<file path="src/rtl/fpu_issue_queue_if.sv">
// fpu_issue_queue_if
// Bundles the two handshakes around the FPU issue queue:
//   cmd_*   : valid/ready channel from the issuing pipeline (operands + op code)
//   issue_* : rdy/ack channel towards the FPU input port
// Modports:
//   slave  : the queue itself (consumes cmd_*, produces issue_*)
//   master : the environment (producer pipeline plus FPU)
interface fpu_issue_queue_if #(
  parameter int bitness = 32
);
  logic               cmd_valid;
  logic               cmd_ready;
  logic [bitness-1:0] cmd_a;
  logic [bitness-1:0] cmd_b;
  logic [3:0]         cmd_op;

  logic               issue_rdy;
  logic               issue_ack;
  logic [bitness-1:0] issue_a;
  logic [bitness-1:0] issue_b;
  logic [3:0]         issue_op;

  modport master (
    output cmd_valid, cmd_a, cmd_b, cmd_op, issue_ack,
    input  cmd_ready, issue_rdy, issue_a, issue_b, issue_op
  );

  modport slave (
    input  cmd_valid, cmd_a, cmd_b, cmd_op, issue_ack,
    output cmd_ready, issue_rdy, issue_a, issue_b, issue_op
  );
endinterface

</file>
<file path="src/rtl/fpu_issue_queue.sv">
// fpu_issue_queue
// Operand/command FIFO placed in front of the FPU. Commands arrive over a
// valid/ready channel, are buffered in a depth-entry FIFO and handed to the
// FPU one at a time through an issue register using an rdy/ack handshake.
// A RELEASE state waits for ack to drop so a sticky ack cannot be mistaken
// for acceptance of the following command.
// Ports:
//   clock, reset : rising-edge clock, synchronous active-high reset
//   bus          : fpu_issue_queue_if.slave (cmd_* in, issue_* out)
//   count        : entries held in the FIFO (issue register not included)
//   err_drop     : one-cycle pulse when a reserved-op command is discarded
// Optional feature macro: FPU_ISSUE_OP_CHECK_EN
//   defined   - commands with op >= 4 are accepted but dropped, err_drop pulses
//   undefined - every op code is queued; err_drop stays 0
module fpu_issue_queue #(
  parameter int bitness = 32,
  parameter int depth   = 4
) (
  input  logic                       clock,
  input  logic                       reset,
  fpu_issue_queue_if.slave           bus,
  output logic [$clog2(depth+1)-1:0] count,
  output logic                       err_drop
);
  localparam int PW = $clog2(depth);
  localparam int CW = $clog2(depth+1);
  localparam int EW = 2*bitness + 4;
  localparam logic [CW-1:0] FULL_COUNT = CW'(depth);

  typedef enum logic [1:0] {IDLE, PRESENT, RELEASE} state_t;

  state_t             state_q, state_d;
  logic [EW-1:0]      mem_q [depth];
  logic [EW-1:0]      mem_d [depth];
  logic [PW-1:0]      wr_ptr_q, wr_ptr_d;
  logic [PW-1:0]      rd_ptr_q, rd_ptr_d;
  logic [CW-1:0]      count_q, count_d;
  logic [bitness-1:0] issue_a_q, issue_a_d;
  logic [bitness-1:0] issue_b_q, issue_b_d;
  logic [3:0]         issue_op_q, issue_op_d;
  logic               err_drop_q, err_drop_d;
  logic               push, write_en, pop;

  // Ready depends only on the registered count, so a pop in the same cycle
  // never lets a push into a full FIFO.
  assign bus.cmd_ready = !reset && (count_q != FULL_COUNT);
  assign push          = bus.cmd_valid && bus.cmd_ready;

`ifdef FPU_ISSUE_OP_CHECK_EN
  logic reserved_op;
  assign reserved_op = (bus.cmd_op[3:2] != 2'b00);
  // Reserved ops complete the handshake but never reach the FIFO.
  assign write_en    = push && !reserved_op;
  assign err_drop_d  = push && reserved_op;
`else
  assign write_en    = push;
  assign err_drop_d  = 1'b0;
`endif

  // Issue FSM. A pop is only requested with count_q > 0, so the head slot
  // read here can never be the slot being written this cycle.
  always_comb begin
    state_d = state_q;
    pop     = 1'b0;
    case (state_q)
      IDLE: begin
        if (count_q != '0) begin
          pop     = 1'b1;
          state_d = PRESENT;
        end
      end
      PRESENT: begin
        if (bus.issue_ack) state_d = RELEASE;
      end
      RELEASE: begin
        if (!bus.issue_ack) begin
          if (count_q != '0) begin
            pop     = 1'b1;
            state_d = PRESENT;
          end else begin
            state_d = IDLE;
          end
        end
      end
      default: state_d = IDLE;
    endcase
  end

  // FIFO storage, pointers, occupancy and the issue register.
  always_comb begin
    mem_d      = mem_q;
    issue_a_d  = issue_a_q;
    issue_b_d  = issue_b_q;
    issue_op_d = issue_op_q;
    if (write_en) mem_d[wr_ptr_q] = {bus.cmd_op, bus.cmd_b, bus.cmd_a};
    wr_ptr_d = wr_ptr_q + PW'(write_en);
    rd_ptr_d = rd_ptr_q + PW'(pop);
    count_d  = count_q + CW'(write_en) - CW'(pop);
    if (pop) {issue_op_d, issue_b_d, issue_a_d} = mem_q[rd_ptr_q];
  end

  always_ff @(posedge clock) begin
    if (reset) begin
      state_q    <= IDLE;
      wr_ptr_q   <= '0;
      rd_ptr_q   <= '0;
      count_q    <= '0;
      issue_a_q  <= '0;
      issue_b_q  <= '0;
      issue_op_q <= '0;
      err_drop_q <= 1'b0;
    end else begin
      state_q    <= state_d;
      wr_ptr_q   <= wr_ptr_d;
      rd_ptr_q   <= rd_ptr_d;
      count_q    <= count_d;
      issue_a_q  <= issue_a_d;
      issue_b_q  <= issue_b_d;
      issue_op_q <= issue_op_d;
      err_drop_q <= err_drop_d;
    end
  end

  // Storage needs no reset: stale entries are unreachable once pointers clear.
  always_ff @(posedge clock) begin
    mem_q <= mem_d;
  end

  assign bus.issue_rdy = (state_q == PRESENT);
  assign bus.issue_a   = issue_a_q;
  assign bus.issue_b   = issue_b_q;
  assign bus.issue_op  = issue_op_q;
  assign count         = count_q;
  assign err_drop      = err_drop_q;
endmodule
</file>
<file path="src/flat_wrapper.sv">
// flat-port wrapper written by rule: the top's interface ports become plain ports
module fpu_issue_queue_flat 
#(
  parameter int bitness = 32,
  parameter int depth   = 4
)
  (clock, reset, count, err_drop, bus_cmd_valid, bus_cmd_a, bus_cmd_b, bus_cmd_op, bus_issue_ack, bus_cmd_ready, bus_issue_rdy, bus_issue_a, bus_issue_b, bus_issue_op);
  fpu_issue_queue_if #(.bitness(bitness)) bus_i ();
  input  logic clock;
  input  logic reset;
  output logic [$clog2(depth+1)-1:0] count;
  output logic err_drop;
  input wire logic [$bits(bus_i.cmd_valid)-1:0] bus_cmd_valid;
  input wire logic [$bits(bus_i.cmd_a)-1:0] bus_cmd_a;
  input wire logic [$bits(bus_i.cmd_b)-1:0] bus_cmd_b;
  input wire logic [$bits(bus_i.cmd_op)-1:0] bus_cmd_op;
  input wire logic [$bits(bus_i.issue_ack)-1:0] bus_issue_ack;
  output wire logic [$bits(bus_i.cmd_ready)-1:0] bus_cmd_ready;
  output wire logic [$bits(bus_i.issue_rdy)-1:0] bus_issue_rdy;
  output wire logic [$bits(bus_i.issue_a)-1:0] bus_issue_a;
  output wire logic [$bits(bus_i.issue_b)-1:0] bus_issue_b;
  output wire logic [$bits(bus_i.issue_op)-1:0] bus_issue_op;
  assign bus_i.cmd_valid = bus_cmd_valid;
  assign bus_i.cmd_a = bus_cmd_a;
  assign bus_i.cmd_b = bus_cmd_b;
  assign bus_i.cmd_op = bus_cmd_op;
  assign bus_i.issue_ack = bus_issue_ack;
  assign bus_cmd_ready = bus_i.cmd_ready;
  assign bus_issue_rdy = bus_i.issue_rdy;
  assign bus_issue_a = bus_i.issue_a;
  assign bus_issue_b = bus_i.issue_b;
  assign bus_issue_op = bus_i.issue_op;
  fpu_issue_queue #(.bitness(bitness), .depth(depth)) u_core (.clock(clock), .reset(reset), .bus(bus_i), .count(count), .err_drop(err_drop));
endmodule
</file>
<file path="config.mk">
export PLATFORM = asap7
export DESIGN_NAME = fpu_issue_queue_flat
export DESIGN_NICKNAME = d
export VERILOG_FILES = /design/src/rtl/fpu_issue_queue_if.sv /design/src/rtl/fpu_issue_queue.sv /design/src/flat_wrapper.sv
export SDC_FILE = /design/constraint.sdc
export NUM_CORES = 1
export LEC_CHECK = 0
export BUFFER_PORTS_ARGS = -buffer_cell BUFx2_ASAP7_75t_R
export CAP_MARGIN = 40
export CORE_ASPECT_RATIO = 1.2
export CORE_MARGIN = 1
export CORE_UTILIZATION = 60
export CORNER = BC
export DETAILED_ROUTE_END_ITERATION = 10
export GPL_ROUTABILITY_DRIVEN = 0
export MAX_ROUTING_LAYER = M5
export PLACE_DENSITY = 0.89
export SLEW_MARGIN = 10
export SYNTH_ARGS = -nofsm -noshare
export SYNTH_HDL_FRONTEND = slang
export SYNTH_SLANG_ARGS = --single-unit
</file>
<file path="constraint.sdc">
# times in ps, capacitances in fF
create_clock -name clock -period 730 [get_ports clock]
set_clock_uncertainty 15 [all_clocks]
set_input_delay 36.5 -clock clock [delete_from_list [all_inputs] [get_ports clock]]
set_output_delay 36.5 -clock clock [all_outputs]
set_load 1 [all_outputs]
</file>
# [Yosys cells after proc, flatten, opt, wreduce, memory -nomap -nowiden]
# Cells that the tools add are included.
# Widths: inputs -> output; s select.
[totals] reg_bits=349
[op_classes] n_addsub=4 n_lt_le_gt_ge=3 eq_ne=6 n_mux=14 bitwise_logic=2 n_reduce_logical=7
[op_table] cell="$bwmux 272" count=1
[op_table] cell="$mux 68" count=3
[op_table] cell="$bmux 68 s2" count=1
[op_table] cell="$demux 68 s2" count=1
[op_table] cell="$ge 3x3->1 const B" count=2
[op_table] cell="$mux 2" count=3
[op_table] cell="$not 2->3" count=2
[op_table] cell="$pmux 2 s3" count=1
[op_table] cell="$add 2x1->2" count=2
[op_table] cell="$ne 2x2->1 const B" count=2
[op_table] cell="$add 3x1->3" count=1
[op_table] cell="$logic_and 1x1->1" count=3
[op_table] cell="$lt 3x1->1 const B" count=1
[op_table] cell="$mux 1" count=3
[op_table] cell="$ne 3x3->1 const B" count=1
[op_table] cell="$reduce_and 3->1" count=1
[op_table] cell="$reduce_bool 3->1" count=1
[op_table] cell="$sub 3x1->3" count=1
[op_table] cell="$eq 2x1->1 const B" count=1
[op_table] cell="$eq 2x2->1 const B" count=1
[op_table] cell="$logic_not 2->1" count=1
[op_table] cell="$ne 2x1->1 const B" count=1
[op_table] cell="$pmux 1 s2" count=1
[op_table] cell="$logic_not 1->1" count=1

# [Longest topological paths before layout]
# Gate-level depths: netlist of the first run.
[depth] depth_word=6 depth_mapped=9 depth_no_buf=9

# [Worst setup path after synthesis of the first run]
# OpenSTA, ideal clock, no wires.
[synth_timing] path_type="register to register" from="register u_core.count_q[0] (netlist: u_core.count[0])" to="register u_core.count_q[2] (netlist: u_core.count[2])" setup_time_ps=15.0 arrival_time_ps=210.7 t_required_ps=700.0 path_slack_ps=489.3 path_stages_with_launch=10 cell_sequence="DFFHQNx1 -> NAND2x2 -> OA221x2 -> NAND2x1 -> OAI21x1 -> NAND2x1 -> FAx1 -> XNOR2x2 -> XNOR2x2 -> AND2x2"
[synth_via] elab_chain_len=5
[synth_rtl] element="start: declaration" line_no="fpu_issue_queue.sv:37" text="logic [CW-1:0] count_q, count_d;"
[synth_rtl] element="start signal: assignment" line_no="fpu_issue_queue.sv:116" text="count_q <= count_d;"
[synth_rtl] element="$ne 3x3->1 / $reduce_bool 3->1 (equally long branches)" line_no="fpu_issue_queue.sv:46, fpu_issue_queue.sv:67, fpu_issue_queue.sv:77"
[synth_rtl] element="$logic_and 1x1->1 / $mux 1 (equally long branches)" line_no="fpu_issue_queue.sv:46, fpu_issue_queue.sv:67, fpu_issue_queue.sv:77"
[synth_rtl] element="$logic_and 1x1->1 / $mux 1 (equally long branches)" line_no="fpu_issue_queue.sv:47, fpu_issue_queue.sv:76"
[synth_rtl] element="$add 3x1->3 / $pmux 1 s2 (equally long branches)" line_no="fpu_issue_queue.sv:98, fpu_issue_queue.sv:65"
[synth_rtl] element="$sub 3x1->3 (*)" line_no="fpu_issue_queue.sv:98" text="count_d = count_q + CW'(write_en) - CW'(pop);"
# Mark *: on every way between the ends. The rest lies on a longest branch, timed or not.
# A chain may end at the register's enable or synchronous reset.

# [Worst setup path after layout of the first run]
[layout_timing] from="register u_core.count_q[0] (netlist: u_core.count[0])" to="register u_core.mem_q[8] (netlist bit)"
[layout_via] elab_chain_len=3
[layout_rtl] element="$ne 3x3->1" line_no="fpu_issue_queue.sv:46" text="assign bus.cmd_ready = !reset && (count_q != FULL_COUNT);"
[layout_rtl] element="$logic_and 1x1->1" line_no="fpu_issue_queue.sv:46"
[layout_rtl] element="$logic_and 1x1->1" line_no="fpu_issue_queue.sv:47" text="assign push = bus.cmd_valid && bus.cmd_ready;"
[layout_rtl] element="end signal: assignment" line_no="fpu_issue_queue.sv:126" text="mem_q <= mem_d;"
[layout_rtl] element="end: declaration" line_no="fpu_issue_queue.sv:33" text="logic [EW-1:0] mem_q [depth];"
# Every way passes these cells.

==> summary.txt, run 1 <==
Floorplan
  • Num ports: 146
  • Die W: about 20 um
  • Rows: between 70 and 80
  • Core area: about 360 sq um
  • Initial Util: 60.9%
  • Die area: 450 sq um
  • Die Y-Extent: about 23 um

Worst hold path
  • Worst Hold Class: input port to flop
  • HP Start: bus_cmd_b[7]
  • Sink of the worst hold path: u_core.mem_q[39]$_DFFE_PP_
  • Worst Hold Depth: 5

Clock tree
  • Post-CTS Setup Bufs: 0
  • Root buffer cell: BUFx4
  • CTS tree: built
  • Clock buffer depth: 3
  • Num Clock Sinks: 349
  • Worst-Skew Late Latency: 72 ps
  • CTS Buf Count: 39
  • H-tree levels: 2
  • Clk pin slew, worst setup/hold paths: 15 ps
  • Post-CTS resize count: 0
  • # hold bufs at CTS: 280

Drt
  • Final antenna-violating net count: 0
  • Drt initial violations: 293
  • Wire length on M4: 337 um
  • Drt pass-1 iters: 4
  • WL M2: 1540 um
  • M3 routed WL: 2160 um
  • Wire length per cell: roughly 1.9 um
  • Vias: between 10000 and 15000
  • Number of remaining DRC errors: 0
  • Detailed Route WL: between 4000 and 5000 um
  • Via density: 6.99

Worst setup path
  • Req. time, crit path: 775 ps
  • Cell Chain, Critical Path: NAND2x2, OA211x2, NAND3x2, BUFx6f, OA21x2
  • CP peak stage delay: 63 ps
  • RR Endpoint: u_core.mem_q[8]$_DFFE_PP_
  • CP Class: flop to flop
  • WP data arrival: 424 ps
  • Critical R2R Launch: u_core.count[0]$_SDFF_PP0_
  • Crit-path max FO: 102
  • CP max-delay cell: NAND3x2
  • R2R setup slack: 351 ps
  • FF-to-FF path depth: 5
  • CP Capture Type: flop
  • CP startpoint kind: flop

STA
  • RSZ-0062 raised after global routing: no
  • Final WS setup: 351 ps
  • Tcrit/Tclk final: 52.0%
  • Min cycle time layout: about 380 ps
  • Worst slew margin: between 10 and 15%
  • Fin Setup TNS: 0 ps
  • Slew Limit Fails: 0
  • Min Hold Slack: roughly 3.2 ps
  • Final Hold Fails: 0
  • Final setup fails: 0
  • Slew @ Worst Pin: about 280 ps
  • F_max: 2640 MHz

Finish
  • Area Overhead vs Synth: 16.1%
  • Layout fillers: 1696
  • Multi-input gate area: 101 sq um
  • Inserted Diodes: 0
  • Nets: between 2000 and 2500
  • Share of cells above drive strength 1: a little under half
  • Register Area: roughly 100 sq um

Placed design
  • Port bufs: 144
  • Pre-CTS setup slack: 301 ps
  • HPWL Detailed: approximately 2400 um

Synth
  • Asr flop ratio synth: 0%
  • Post-Syn Nets: ~1700
  • Yosys warnings: 1
  • Syn Std Cell Area: 221 sq um
  • Count leader, synth: DFFHQNx1
  • Synth area leader: DFFHQNx1
  • Yosys cell types: 25
  • Mapped Cells: roughly 1600
  • Post-synth top flop: DFFHQNx1
  • Synthesized flop and latch total: 349
  • Synth top area cells: DFFHQNx1 (46%), NAND2x1 (8.1%), OA211x2 (7.3%)
  • Mean post-synth cell area: 0.137 sq um
  • Seq/Total Area, Yosys: 46.0%
  • Top cell type's share of synthesized area: between 40% and 50%
  • Top cells by count, synth: DFFHQNx1 (349), NAND2x1 (206), INVx1 (146)

Power
  • Leakage: 157 nW
  • VDD IR max: ~0.0036 V
  • PwrDens: around 13000 nW/um^2
  • Overall power: about 3.3 mW

Global route
  • First-pass GRT wire length: about 6800 um
  • Tot GR Track Use: 14.5%
  • Number of global-route vias before repair: ~14000
  • Largest net degree at the start of global routing: 115
  • Remaining Overflow, GRT: 0

Outcome
  • Outcome: finished, final reports clean

Job
  • Max_cap viols: 0
-- per-stage QoR --
stage	cells	area [sq um]	util [%]
2_1_floorplan	1612	221	-
3_3_place_gp	1790	225	61.9
3_5_place_dp	1797	227	62.4
4_1_cts	2140	256	70.5
5_1_grt	2145	257	70.7
6_report	2145	257	70.7
-- state kept, by name, summed over array words and instances (netlist names) --
register and count:
u_core.bus.issue_op 4, u_core.rd_ptr_q 2, u_core.bus.issue_b 32, u_core.count 3, u_core.mem_q 272, u_core.state_q 2, u_core.wr_ptr_q 2, u_core.bus.issue_a 32
-- where the power goes --
part           internal, mW  switching [mW]  leakage, nW  total (mW)
combinational         0.788           0.550         99.8        1.34
clock                 0.281           0.246         7.02       0.527
sequential             1.22           0.200         50.7        1.42
-- how the worst max path moves through the flow --
stage	start	end	slack, ps	depth (start not counted)
after floorplan	u_core.count[0]$_SDFF_PP0_	u_core.count[2]$_SDFF_PP0_	489	9
after global placement	reset	u_core.mem_q[107]$_DFFE_PP_	309	7
after detailed placement	reset	u_core.mem_q[130]$_DFFE_PP_	301	8
after CTS	reset	u_core.mem_q[70]$_DFFE_PP_	358	10
after global routing	u_core.count[0]$_SDFF_PP0_	u_core.mem_q[219]$_DFFE_PP_	351	7
final	u_core.count[0]$_SDFF_PP0_	u_core.mem_q[8]$_DFFE_PP_	351	5
-- cell type report --
type                    count  share of cell area (%)
flip-flops and latches    349                    39.6
multi-input cells         987                    39.3
repair buffers            444                    13.4
clock buffers              62                    3.30
inverters                 147                    2.51
well taps                 154                    1.75
clock inverters             1                   0.136
tie cells                   1                  0.0170
-- critical path, delay by kind of cell (launching register included) --
family          cells  cell delay (ps)
flops               1               58
compound gates      2               80
simple gates        2               77
buf+inv             1               43
-- layout by cell type (no fill, tap or decap), types with 2 or more instances in the layout --
cell type and count:
BUFx6f 4, AO21x2 80, AND3x4 2, INVx1 145
AO21x1 58, BUFx3 5, AND2x2 74, NAND2x1 206
BUFx16f 7, XNOR2x2 4, DFFHQNx1 347, OAI21x1 3
AOI211x1 68, OR3x1 69, NAND3x2 2, BUFx8 36
DFFHQNx3 2, BUFx4f 3, BUFx2 446, OA211x2 139
AND3x1 3, INVx2 2, BUFx4 5, OA21x2 139
NOR2x1 137
-- routing by layer --
metal	share of wire (%)	GRT usage, %
M2	37	24.5
M3	52	24.4
M4	8.1	2.32
M5	2.9	2.47
M6	0	-
M7	0	-
-- cell families (layout without fill, tap and decap cells) --
logic type,count (synthesis),count (layout),synth area share (%)
AND/OR/NAND/NOR,494,494,19.7
adder cells (fa/ha/maj),1,1,0.0922
AO/OA/AOI/OAI,488,488,25.3
other,1,1,0.0198
flip-flops,349,349,46.0
XOR/XNOR,4,4,0.290
buffers and inverters,275,654,8.61
No activity file was read; power rests on OpenSTA's default activity.
==> run 2: changes to the inputs <==
--- a/config.mk
+++ b/config.mk
@@ -5,16 +5,17 @@
 export SDC_FILE = /design/constraint.sdc
 export NUM_CORES = 1
 export LEC_CHECK = 0
+export ABC_AREA = 1
 export BUFFER_PORTS_ARGS = -buffer_cell BUFx2_ASAP7_75t_R
 export CAP_MARGIN = 40
 export CORE_ASPECT_RATIO = 1.2
 export CORE_MARGIN = 1
-export CORE_UTILIZATION = 60
+export CORE_UTILIZATION = 55
 export CORNER = BC
 export DETAILED_ROUTE_END_ITERATION = 10
 export GPL_ROUTABILITY_DRIVEN = 0
 export MAX_ROUTING_LAYER = M5
-export PLACE_DENSITY = 0.89
+export PLACE_DENSITY = 0.85
 export SLEW_MARGIN = 10
 export SYNTH_ARGS = -nofsm -noshare
 export SYNTH_HDL_FRONTEND = slang
==> constraint.sdc (replaced) <==
# times in ps, capacitances in fF
create_clock -name clock -period 315 [get_ports clock]
set_clock_uncertainty 15 [all_clocks]
set_input_delay 15.75 -clock clock [delete_from_list [all_inputs] [get_ports clock]]
set_output_delay 15.75 -clock clock [all_outputs]
set_load 1 [all_outputs]
==> run 2 against run 1 <==
  * Die area increased by 36%
  * Maximum frequency up 31%
  * Largest cell class is now multi-input gates
  * Sequential share of layout area decreased by 8.7 points
  * First-iteration DRC count up 14%
  * Sequential power increased by 110%
  * Final area up 28%
  * Via count is 36% higher
  * Power grew 140%
  * Clock-buffer cell count fell by 31
  * Core utilization down 6.8 points
  * Synthesized area rose by 29%
  * Synthesized cell count rose by 42%
==> summary.txt, run 2 <==
Outcome
  • Outcome: finished, final reports clean

Power
  • PwrDens: 24000 nW/um^2
  • VDD IR max: 0.00882 V
  • Leakage: roughly 200 nW

Placed design
  • HPWL Detailed: 3500 um
  • Port bufs: roughly 140
  • Dpl cell area: 290 sq um

STA
  • F_max: 3440 MHz
  • Slew Limit Fails: 0
  • Tcrit/Tclk final: 92.2%
  • Final setup fails: 0
  • Fin Setup TNS: 0 ps
  • Slew @ Worst Pin: 258 ps
  • RSZ-0062 raised after global routing: no
  • Worst slew margin: 19.2%
  • Min Hold Slack: 3.39 ps
  • Min cycle time layout: 291 ps
  • Final Hold Fails: 0

Synth
  • Top cells by count, synth: INVx1 (354), DFFHQNx1 (349), OAI21x1 (278)
  • Top cell type's share of synthesized area: 35.7%
  • Seq/Total Area, Yosys: 35.7%
  • Post-Syn Nets: 2367
  • Yosys warnings: 1
  • Synthesized flop and latch total: between 300 and 400
  • Mapped Cells: between 2000 and 2500
  • Post-synth top flop: DFFHQNx1
  • Synth area leader: DFFHQNx1
  • Mean post-synth cell area: about 0.12 sq um
  • Count leader, synth: INVx1
  • Syn Std Cell Area: 285 sq um
  • Synth top area cells: DFFHQNx1 (36%), NAND3x1 (15%), OAI21x1 (11%)
  • Asr flop ratio synth: 0%
  • Yosys cell types: 25

Clock tree
  • Post-CTS Setup Bufs: 0
  • Root buffer cell: BUFx8
  • Num Clock Sinks: 349
  • CTS tree: built
  • Worst-Skew Late Latency: a little under 70 ps
  • Clock buffer depth: 3
  • H-tree levels: 1
  • Post-CTS resize count: 0
  • CTS Buf Count: 18
  • Clk pin slew, worst setup/hold paths: roughly 19 ps

Worst setup path
  • Crit path to: u_core.mem_q[149]$_DFFE_PP_
  • RR Endpoint: u_core.mem_q[149]$_DFFE_PP_
  • CP Capture Type: flop
  • CP Class: flop to flop
  • CP max-delay cell: DFFHQNx1
  • Req. time, crit path: 361 ps
  • R2R setup slack: about 24 ps
  • Critical path depth in cells: 8
  • CP startpoint kind: flop
  • CP bufs+invs: 3
  • CP Launch Point: u_core.count[1]$_SDFF_PP0_
  • FF-to-FF path depth: 8
  • CP delay by family, top: simple AND/OR/NAND/NOR gates
  • Crit-path max FO: 47
  • WP data arrival: 336 ps
  • Critical R2R Launch: u_core.count[1]$_SDFF_PP0_
  • CP peak stage delay: between 50 and 60 ps
  • Cell Chain, Critical Path: NAND2x1, OAI21x1, NOR3x2, BUFx24, NAND3x1, BUFx2, NAND2x1, BUFx2

Floorplan
  • Num ports: 146
  • Core area: 515 sq um
  • Die Y-Extent: 27.0 um
  • Die W: roughly 23 um
  • Die area: 614 sq um
  • Rows: 92
  • Initial Util: 55.4%

Finish
  • Layout fillers: 2348
  • Biggest register: u_core.mem_q
  • Nets: 2753
  • Fin area: 329 sq um
  • Max reg flops: 272
  • Inserted Diodes: 0
  • Commonest cells after routing, fill and taps aside: BUFx2 (574), INVx1 (351), DFFHQNx1 (346)
  • Most common cell after layout, fill and taps aside: BUFx2
  • Share of cells above drive strength 1: 27.7%
  • Area Overhead vs Synth: 15.3%

Drt
  • Drt initial violations: between 300 and 400
  • Detailed Route WL: 5970 um
  • Number of remaining DRC errors: 0
  • Drt pass-1 iters: 7
  • Highest Signal Layer: M5
  • Wire length per cell: 2.08 um
  • Via density: 7.08
  • M3 routed WL: 3220 um
  • Wire length on M4: 518 um
  • WL M2: between 2000 and 2500 um
  • Final antenna-violating net count: 0
  • Vias: 20300

Global route
  • Remaining Overflow, GRT: 0
  • Tot GR Track Use: 15.3%
  • First-pass GRT wire length: slightly below 10000 um
  • Largest net degree at the start of global routing: 108
  • Number of global-route vias before repair: ~20000

Worst hold path
  • Worst Hold Class: input port to flop

Job
  • Max_cap viols: 0
-- run 2: cell count changes after synthesis, moves of 68 or more --
cell,delta
OR3x1,-69
INVx1,+208
AND2x2,-72
BUFx2,+139
OA211x2,-138
AOI21x1,+70
AO21x2,-80
NAND3x1,+272
AOI211x1,-68
OA21x2,-69
NAND2x1,+71
OAI21x1,+275
AO21x1,+214
-- run 2: what timing repair did --
item | CTS | global route
hold buffers | 422 | 0
setup endpoints to repair | 0 | 0
hold endpoints to repair | 307 | 0
-- run 2: worst min path at each step --
stage	cells after the start	slack, ps	end	startpoint
global route	7	3	u_core.mem_q[236]$_DFFE_PP_	bus_cmd_b[0]
finish	7	3	u_core.mem_q[32]$_DFFE_PP_	bus_cmd_b[0]
floorplan	1	15	u_core.state_q[1]$_SDFFE_PP0P_	bus_issue_ack
global placement	4	26	u_core.wr_ptr_q[1]$_SDFF_PP0_	reset
CTS	7	2	u_core.mem_q[142]$_DFFE_PP_	bus_cmd_a[6]
detailed placement	4	27	u_core.wr_ptr_q[1]$_SDFF_PP0_	reset
-- run 2: layer usage --
metal | global-route usage [%] | up-vias
M1 | - | 8017
M2 | 26.9 | 11100
M3 | 26.3 | 1121
M4 | 1.30 | 145
M5 | 1.97 | 0
M6 | - | 0
M7 | - | -
-- run 2: area by class of cell --
cell class / instances / area, sq um / area share (%)
Multi-Input combinational cell: 1332 / 149 / 45.2
Sequential cell: 349 / 102 / 31.0
Timing Repair Buffer: 623 / 49.8 / 15.1
Inverter: 355 / 15.6 / 4.75
Clock buffer: 31 / 7.46 / 2.27
Tap cell: 184 / 5.37 / 1.63
Clock inverter: 1 / 0.0729 / 0.0222
Tie cell: 1 / 0.0437 / 0.0133
-- run 2: cell families after synthesis --
kind of cell / Yosys count / synth area share, %
adders and majority gates: 1 / 0.0715
AOI/OAI and AO/OA: 691 / 25.1
other: 1 / 0.0153
and+or+nand+nor: 637 / 26.6
buffers and inverters: 612 / 12.3
DFF: 349 / 35.7
xor gates and xnor gates: 3 / 0.169
-- run 2: worst min-delay path, cell delays in order --
cell,delay [ps]
BUFx2,10
BUFx2,12
BUFx2,12
BUFx2,12
BUFx2,18
NAND3x1,14
NAND2x1,7
-- run 2: metrics by stage --
stage / power (mW) / instances / setup WS, ps / util (%)
6_report: 7.90 / 2876 / 24.5 / 63.9
5_1_grt: 8.12 / 2876 / 22.3 / 63.9
4_1_cts: 7.86 / 2875 / 36.3 / 63.8
3_5_place_dp: 6.47 / 2421 / 54.6 / 56.4
3_3_place_gp: 6.41 / 2417 / 59.9 / 56.1
2_1_floorplan: 5.98 / 2294 / 96.5 / -
-- run 2: report_power, final --
part           switching, mW  internal, mW
clock                  0.584         0.655
combinational           2.04          1.62
sequential             0.290          2.72
total                   2.91          4.99
